**config.mk**
```make
export PLATFORM = ihp-sg13g2
export DESIGN_NAME = reg_fetch_mp
export DESIGN_NICKNAME = d
export VERILOG_FILES = /design/src/rtl/reg_fetch_mp.sv
export SDC_FILE = /design/constraint.sdc
export NUM_CORES = 2
export LEC_CHECK = 0
export BUFFER_PORTS_ARGS = -buffer_cell sg13g2_buf_1
export CORE_ASPECT_RATIO = 1.25
export CORE_UTILIZATION = 32
export CTS_BUF_LIST = sg13g2_buf_8 sg13g2_buf_16
export DETAILED_ROUTE_END_ITERATION = 16
export GPL_TIMING_DRIVEN = 0
export PLACE_DENSITY = 0.47
export SYNTH_ARGS = -nofsm -noshare
export SYNTH_HDL_FRONTEND = slang
export SYNTH_SLANG_ARGS = --single-unit
```
**constraint.sdc**
```tcl
create_clock -name i_clk -period 2.1 [get_ports i_clk]
set_input_delay 0.42 -clock i_clk [delete_from_list [all_inputs] [get_ports i_clk]]
set_output_delay 0.42 -clock i_clk [all_outputs]
set_load 0.05 [all_outputs]
```
**src/rtl/reg_fetch_mp.sv**
```systemverilog
`default_nettype none
// ============================================================================
//  Module      : reg_fetch_mp
//  Description : Register-fetch stage between the scheduler and execute.
//                Holds the integer architectural register file (NUM_WB write
//                ports, NUM_RD read ports).
//                Same-cycle write-back data is forwarded into the captured
//                operands. Held operands are refreshed from write-back while
//                the stage is stalled. Register x0 is hardwired to zero.
//                Latency is one cycle, and every output comes from a flop.
//  Ports       : i_clk, i_rst        clock, synchronous active-high reset
//                i_flush, i_stall    kill / hold the output register
//                i_valid, i_payload  incoming instruction and opaque payload
//                i_rs_valid, i_rs_idx  per-port read request and index
//                i_wb_valid, i_wb_idx, i_wb_data  write-back ports
//                o_valid, o_payload, o_rs_valid, o_rs_data  captured stage
//  Revision    : 1.0  initial release
// ============================================================================
module reg_fetch_mp #(
    parameter int XLEN      = 32,
    parameter int NUM_REGS  = 32,
    parameter int NUM_RD    = 2,
    parameter int NUM_WB    = 2,
    parameter int PAYLOAD_W = 64,
    parameter int IDX_W     = $clog2(NUM_REGS)
) (
    input  logic                      i_clk,
    input  logic                      i_rst,
    input  logic                      i_flush,
    input  logic                      i_stall,
    input  logic                      i_valid,
    input  logic [PAYLOAD_W-1:0]      i_payload,
    input  logic [NUM_RD-1:0]         i_rs_valid,
    input  logic [NUM_RD*IDX_W-1:0]   i_rs_idx,
    input  logic [NUM_WB-1:0]         i_wb_valid,
    input  logic [NUM_WB*IDX_W-1:0]   i_wb_idx,
    input  logic [NUM_WB*XLEN-1:0]    i_wb_data,
    output logic                      o_valid,
    output logic [PAYLOAD_W-1:0]      o_payload,
    output logic [NUM_RD-1:0]         o_rs_valid,
    output logic [NUM_RD*XLEN-1:0]    o_rs_data
);

    localparam logic [IDX_W-1:0] c_ZERO_IDX = '0;

    // Architectural register file; entry 0 is never written.
    logic [XLEN-1:0]      r_regs     [NUM_REGS];

    logic                 r_valid;
    logic [PAYLOAD_W-1:0] r_payload;
    logic [NUM_RD-1:0]    r_rs_valid;
    logic [XLEN-1:0]      r_rs_data  [NUM_RD];
    logic [IDX_W-1:0]     r_held_idx [NUM_RD];

    // Unpacked views of the flat port buses.
    logic [IDX_W-1:0]     w_rd_idx   [NUM_RD];
    logic [IDX_W-1:0]     w_wb_idx   [NUM_WB];
    logic [XLEN-1:0]      w_wb_data  [NUM_WB];

    logic [XLEN-1:0]      w_eff      [NUM_RD];
    logic [NUM_RD-1:0]    w_hold_hit;
    logic [XLEN-1:0]      w_hold_data[NUM_RD];

    generate
        for (genvar p = 0; p < NUM_RD; p++) begin : g_rd_unpack
            assign w_rd_idx[p]                 = i_rs_idx[p*IDX_W +: IDX_W];
            assign o_rs_data[p*XLEN +: XLEN]   = r_rs_data[p];
        end
        for (genvar w = 0; w < NUM_WB; w++) begin : g_wb_unpack
            assign w_wb_idx[w]  = i_wb_idx[w*IDX_W +: IDX_W];
            assign w_wb_data[w] = i_wb_data[w*XLEN +: XLEN];
        end
    endgenerate

    // Effective read value and stall-refresh selection. Ports are scanned in
    // ascending order so the highest-numbered matching write-back wins,
    // matching the register-file write priority below.
    always_comb begin
        for (int p = 0; p < NUM_RD; p++) begin
            w_eff[p]       = r_regs[w_rd_idx[p]];
            w_hold_hit[p]  = 1'b0;
            w_hold_data[p] = '0;
            for (int w = 0; w < NUM_WB; w++) begin
                if (i_wb_valid[w] && (w_wb_idx[w] == w_rd_idx[p])) begin
                    w_eff[p] = w_wb_data[w];
                end
                if (i_wb_valid[w] && r_rs_valid[p] &&
                    (r_held_idx[p] != c_ZERO_IDX) &&
                    (w_wb_idx[w] == r_held_idx[p])) begin
                    w_hold_hit[p]  = 1'b1;
                    w_hold_data[p] = w_wb_data[w];
                end
            end
            if (w_rd_idx[p] == c_ZERO_IDX) begin
                w_eff[p] = '0;
            end
        end
    end

    always_ff @(posedge i_clk) begin
        if (i_rst) begin
            for (int i = 0; i < NUM_REGS; i++) begin
                r_regs[i] <= '0;
            end
            r_valid    <= 1'b0;
            r_payload  <= '0;
            r_rs_valid <= '0;
            for (int p = 0; p < NUM_RD; p++) begin
                r_rs_data[p]  <= '0;
                r_held_idx[p] <= '0;
            end
        end else begin
            // Later ports overwrite earlier ones on an index collision.
            for (int w = 0; w < NUM_WB; w++) begin
                if (i_wb_valid[w] && (w_wb_idx[w] != c_ZERO_IDX)) begin
                    r_regs[w_wb_idx[w]] <= w_wb_data[w];
                end
            end

            if (i_flush) begin
                r_valid    <= 1'b0;
                r_payload  <= '0;
                r_rs_valid <= '0;
                for (int p = 0; p < NUM_RD; p++) begin
                    r_rs_data[p] <= '0;
                end
            end else if (!i_stall) begin
                r_valid    <= i_valid;
                r_payload  <= i_payload;
                r_rs_valid <= i_rs_valid;
                for (int p = 0; p < NUM_RD; p++) begin
                    r_rs_data[p]  <= i_rs_valid[p] ? w_eff[p] : '0;
                    r_held_idx[p] <= w_rd_idx[p];
                end
            end else begin
                // Stalled: keep held operands current with write-back.
                for (int p = 0; p < NUM_RD; p++) begin
                    if (w_hold_hit[p]) begin
                        r_rs_data[p] <= w_hold_data[p];
                    end
                end
            end
        end
    end

    assign o_valid    = r_valid;
    assign o_payload  = r_payload;
    assign o_rs_valid = r_rs_valid;

endmodule
`default_nettype wire

```
Word level (Yosys, flattened, before mapping)
Memories as Yosys holds them, arrays and structs flattened.
Index checks and enable logic that the tools add are counted.
{"block": "word_totals", "reg_bits": 67, "ramBits": 1098, "inputBits": 157, "output_inout_bits": 131, "word_cells": 104, "memories": 3}
{"memory": "r_regs", "words": 32, "width": 32, "read_ports": 2, "rd_ports_with_merged_regs": 0, "wr": 32, "line_no": "47", "rtl": "logic [XLEN-1:0] r_regs [NUM_REGS];"}
{"memory": "r_rs_data", "words": 2, "width": 32, "read_ports": 2, "rd_ports_with_merged_regs": 0, "wr": 2, "line_no": "52", "rtl": "logic [XLEN-1:0] r_rs_data [NUM_RD];"}
{"memory": "r_held_idx", "words": 2, "width": 5, "read_ports": 2, "rd_ports_with_merged_regs": 0, "wr": 2, "line_no": "53", "rtl": "logic [IDX_W-1:0] r_held_idx [NUM_RD];"}
{"block": "op_classes", "eq_ne": 8, "muxes": 55, "bitwise_logic": 8, "reduce_logical": 27}
{"cell": "32-bit 2-to-1 mux", "count": 20}
{"cell": "32-bit OR reduction", "count": 2}
{"cell": "5-bit equality test", "count": 8}
{"cell": "1-bit 2-to-1 mux", "count": 31}
{"cell": "5-bit 2-to-1 mux", "count": 4}
{"cell": "5-bit nonzero test", "count": 4}
{"cell": "1-bit logical AND", "count": 18}
{"cell": "5-bit logical NOT", "count": 2}
{"cell": "1-bit bitwise OR", "count": 8}
{"cell": "2-bit OR reduction", "count": 1}

Logic depth before layout (Yosys ltp)
{"block": "depth", "depth_word": 11, "ltp_mapped": 12, "depth_no_buf": 6}

Least setup slack after synthesis
No wires, ideal clock.
{"block": "synth_path", "kind": "input-to-reg", "from": "input port i_rs_idx[7]", "to": "memory r_rs_data[1][20] (netlist: r_rs_data[0][52])", "setup_time_ns": 0.127, "t_arrival_ns": 1.519, "t_required_ns": 1.973, "slack_ns": 0.454, "path_stages": 8, "path_buffers": 4, "path_cell_list": "buf_8 > buf_4 > buf_8 > buf_2 > mux4_1 > mux4_1 > a22oi_1 > nand3_1"}
{"item": "start: declaration", "line_no": "34", "rtl": "input logic [NUM_RD*IDX_W-1:0] i_rs_idx,"}
{"item": "end: declaration", "line_no": "52"}

==> results.md <==
- Status: complete, but fails checks
- Failing checks: fanout limit, setup timing
- Initial antenna violation count: 18
- FF-to-FF Start: r_held_idx[0][3]
- Setup Viol. Count Final: 640
- Reg clk slew, reported paths: ~0.030 ns
- Share of cells above drive strength 1: 0.121
- Max IR drop VDD: 0.0154 V
- Critical R2R Capture: r_rs_data[0][29]
- DRT Pass-1 Iters: 6
- Part of the cycle the worst path needs: 1.13
- Min Hold Slack: 0.192 ns
- Total die area: 504000 um^2
- # fillers: 29000
- Pre-CTS setup slack: -3.29 ns
- Startpoint type of the worst setup path: primary input
- Largest net degree at the start of global routing: 9
- GR Util All Layers: 0.219
- Tap cells: 0
- # H-tree levels: 5
- First-pass GRT wire length: approximately 1100 mm
- CP startpoint: i_rs_idx[9]
- DP HPWL: approximately 770 mm
- Gate power share: 0.125
- Synthesized flop and latch total: between 1000 and 1500
- Post-placement cell area: about 160000 um^2
- Clock Latency Late Sink: 0.43 ns
- CTS tree: built
- Maxcap violations: 0
- Final #Nets: 12400
- Reg power frac: 0.502
- Synthesis-to-layout area growth: 21.0%
- Clock Sinks: approximately 1100
- Die height: just under 800 um
- Unrepaired setup endpoints after global routing: true
- Max-fanout violation count: 7
- Antenna-violating nets left: 0
- Synthesized area: about 150000 um^2
- # IOs: 288
- R2R setup slack: -0.02 ns
- Overflow after GRT: 0
- Crit end category: flop
- Post-synthesis cell count: roughly 9600
- Final wirelength: 894 mm
- Final non-filler cell total: roughly 12000
- FMAX: 422 MHz
- Leak pwr: between 15000 and 20000 nW
- Clk network pwr share: 0.373
- Worst rel slew slack: 0.674
- HP Class: primary input to flop
- Root buffer cell: buf_16
- Hold violation count in the final report: 0
- Overall Power: about 60 mW
- Worst EP required: roughly 2.4 ns
- Fin worst setup slack: -0.267 ns
- R2R cell count: 13
- Port Buffers: 200
- Design Area, Final: 176000 um^2
- Core area: between 400000 and 500000 um^2
- Distinct cells, synth: 39
- Vias: between 90000 and 100k
- Initial Util: 0.321
- DRC violations left: 0
- Vias/cell: 7.98
- Placed Cells: 12000
- WS Path Type: primary input to flop
- Seq/Total Area, Yosys: 0.381
- Critical Path AT: approximately 2.7 ns
- Tmin final: ~2.4 ns
- Initial DRC count: ~16000
- Synthesized area per cell: about 15 um^2
- Tightest Pin Transition: approximately 0.82 ns
- Post-CTS Hold Buffers: 0
- Num CTS Buffers: roughly 180
- P_sw: 13.7 mW
- Die Wd: roughly 640 um
- Worst-path maximum fanout: 8
- Clock skew: 0.0165 ns
- Sw Ratio: 0.230
- Vias in the first global route: 82100
- Clock tree buffer depth: 4
- Site Rows: slightly below 200
- Max Slew Vio Count: 0
- RD Place Congestion: 0.657
- Cell Pwr Density: about 340 nW/um^2
- Total internal power: approximately 46 mW
- YS warnings: 1
- Worst setup endpoint: r_rs_data[0][45]
- DR WL/cell: about 73 um
## routing by layer
| metal | global-route usage | vias to the layer above | wire [um] |
|---|---|---|---|
| Metal1 | - | 38400 | - |
| Metal2 | 0.462 | 47300 | 337000 |
| Metal3 | 0.298 | 10600 | 333000 |
| Metal5 | 0.00588 | - | 15300 |
| Metal4 | 0.138 | 1273 | 208000 |
## worst min path at each step
stage / from / endpoint / depth (start not counted)
4_1_cts: i_payload[0] / o_payload[0] / 3
5_1_grt: i_payload[10] / o_payload[10] / 3
2_1_floorplan: r_regs[3][15] / r_regs[3][15] / 2
6_report: i_payload[0] / o_payload[0] / 3
3_5_place_dp: r_regs[1][10] / r_regs[1][10] / 2
3_3_place_gp: r_regs[1][22] / r_regs[1][22] / 2
## state kept, by name, indices dropped and copies added (netlist names)
name and count:
o_payload 64, o_rs_valid 2, r_rs_data 64, o_valid 1, r_held_idx 10, r_regs 992
## synth_stat cells
| master | instances | share of area |
|---|---|---|
| nand2_1 | 1230 | 0.061 |
| dfrbpq_1 | 1133 | 0.38 |
| o21ai_1 | 1104 | 0.069 |
| inv_1 | 1067 | 0.040 |
| a21oi_1 | 1060 | 0.066 |
| nor3_1 | 926 | 0.058 |
| buf_1 | 386 | 0.019 |
| mux4_1 | 352 | 0.092 |
| nor2_1 | 320 | 0.016 |
| mux2_1 | 281 | 0.035 |
| buf_4 | 279 | 0.028 |
| a22oi_1 | 276 | 0.021 |
| buf_8 | 265 | 0.043 |
| buf_2 | 260 | 0.016 |
| a221oi_1 | 108 | 0.011 |
| nand3_1 | 69 | 0.0043 |
| and2_1 | 64 | 0.0040 |
| nand4_1 | 53 | 0.0040 |
| or4_1 | 53 | 0.0053 |
| nor2_2 | 50 | 0.0037 |
| nand2b_1 | 47 | 0.0029 |
| nor2b_1 | 43 | 0.0027 |
| nor4_1 | 43 | 0.0032 |
| xor2_1 | 27 | 0.0027 |
| and3_1 | 20 | 0.0017 |
| a21o_1 | 19 | 0.0017 |
| or2_1 | 15 | 0.00093 |
| or3_1 | 13 | 0.0011 |
| xnor2_1 | 12 | 0.0012 |
| nand2_2 | 8 | 0.00060 |
| nor4_2 | 8 | 0.0012 |
| nand3b_1 | 7 | 0.00061 |
| buf_16 | 6 | 0.0019 |
| nor2b_2 | 6 | 0.00052 |
| and4_1 | 5 | 0.00050 |
| nor3_2 | 3 | 0.00034 |
| inv_2 | 2 | 0.00010 |
| a21oi_2 | 1 | 0.00010 |
| tiehi | 1 | 0.000050 |
## worst max-delay path, cell delays in order
cell and delay, ns:
buf_16 0.06, inv_1 0.03, buf_2 0.16, buf_1 0.56, buf_2 0.24, buf_1 0.47
o21ai_1 0.12, nor4_1 0.25, or4_1 0.23, a21oi_1 0.08
## cell usage in the layout (no fill, tap or decap), drive strengths merged, types with 17 or more instances in the layout
cell type | Yosys | routed
nand2b | 47 | 47
nand2 | 1238 | 1238
o21ai | 1104 | 1104
or4 | 53 | 53
dfrbpq | 1133 | 1133
buf | 1196 | 2659
nand3 | 69 | 69
and3 | 20 | 20
nor4 | 51 | 51
nor3 | 929 | 929
mux2 | 281 | 281
nor2b | 49 | 49
a221oi | 108 | 108
nor2 | 370 | 370
tiehi | 1 | 1133
antennanp | 0 | 17
and2 | 64 | 64
inv | 1069 | 1069
a21oi | 1061 | 1061
xor2 | 27 | 27
a22oi | 276 | 276
nand4 | 53 | 53
mux4 | 352 | 352
a21o | 19 | 19
## final cells by class
type | count | area [um^2] | share of cell area
diodes | 17 | 92.5 | 0.000525
repair buffers | 1264 | 11900 | 0.0677
flip-flops and latches | 1133 | 55500 | 0.315
plain buffers | 1193 | 16700 | 0.0946
inverters | 1069 | 5820 | 0.0330
tie cells | 1133 | 8220 | 0.0466
clock buffers | 202 | 9140 | 0.0518
multi-input cells | 6223 | 68900 | 0.391
## through the flow
step | setup TNS, ns | utilization
4_1_cts | 0 | 0.387
5_1_grt | -0.0627 | 0.389
2_1_floorplan | 0 | -
6_report | -58.26 | 0.389
3_3_place_gp | -44.84 | 0.343
3_5_place_dp | -911.00 | 0.359
## power groups by stage
stage / Sequential [mW] / Clock [mW] / Combinational (mW)
after floorplan: 30.2 / 0 / 3.02
after global placement: 30.1 / 0 / 5.88
after detailed placement: 30.1 / 0 / 6.75
after CTS: 29.9 / 21.7 / 7.00
final: 29.9 / 22.3 / 7.46
after global routing: 29.9 / 22.6 / 7.45
## logic make-up (layout without fill, tap and decap cells)
family,Yosys count,count (layout),synth area share
AO/OA/AOI/OAI,2568,2568,0.168
XOR/XNOR,39,39,0.00388
buffers and inverters,2265,3728,0.148
flip-flops,1133,1133,0.381
multiplexers,633,633,0.127
other,1,1150,0.0000498
AND/OR/NAND/NOR,2983,2983,0.172
## what timing repair did
action	in CTS	in global routing
pin swaps	44	40
setup buffers	50	10
endpoints found under the setup margin	882	454
resized for setup	572	141
(Power assumes the default switching activity.)
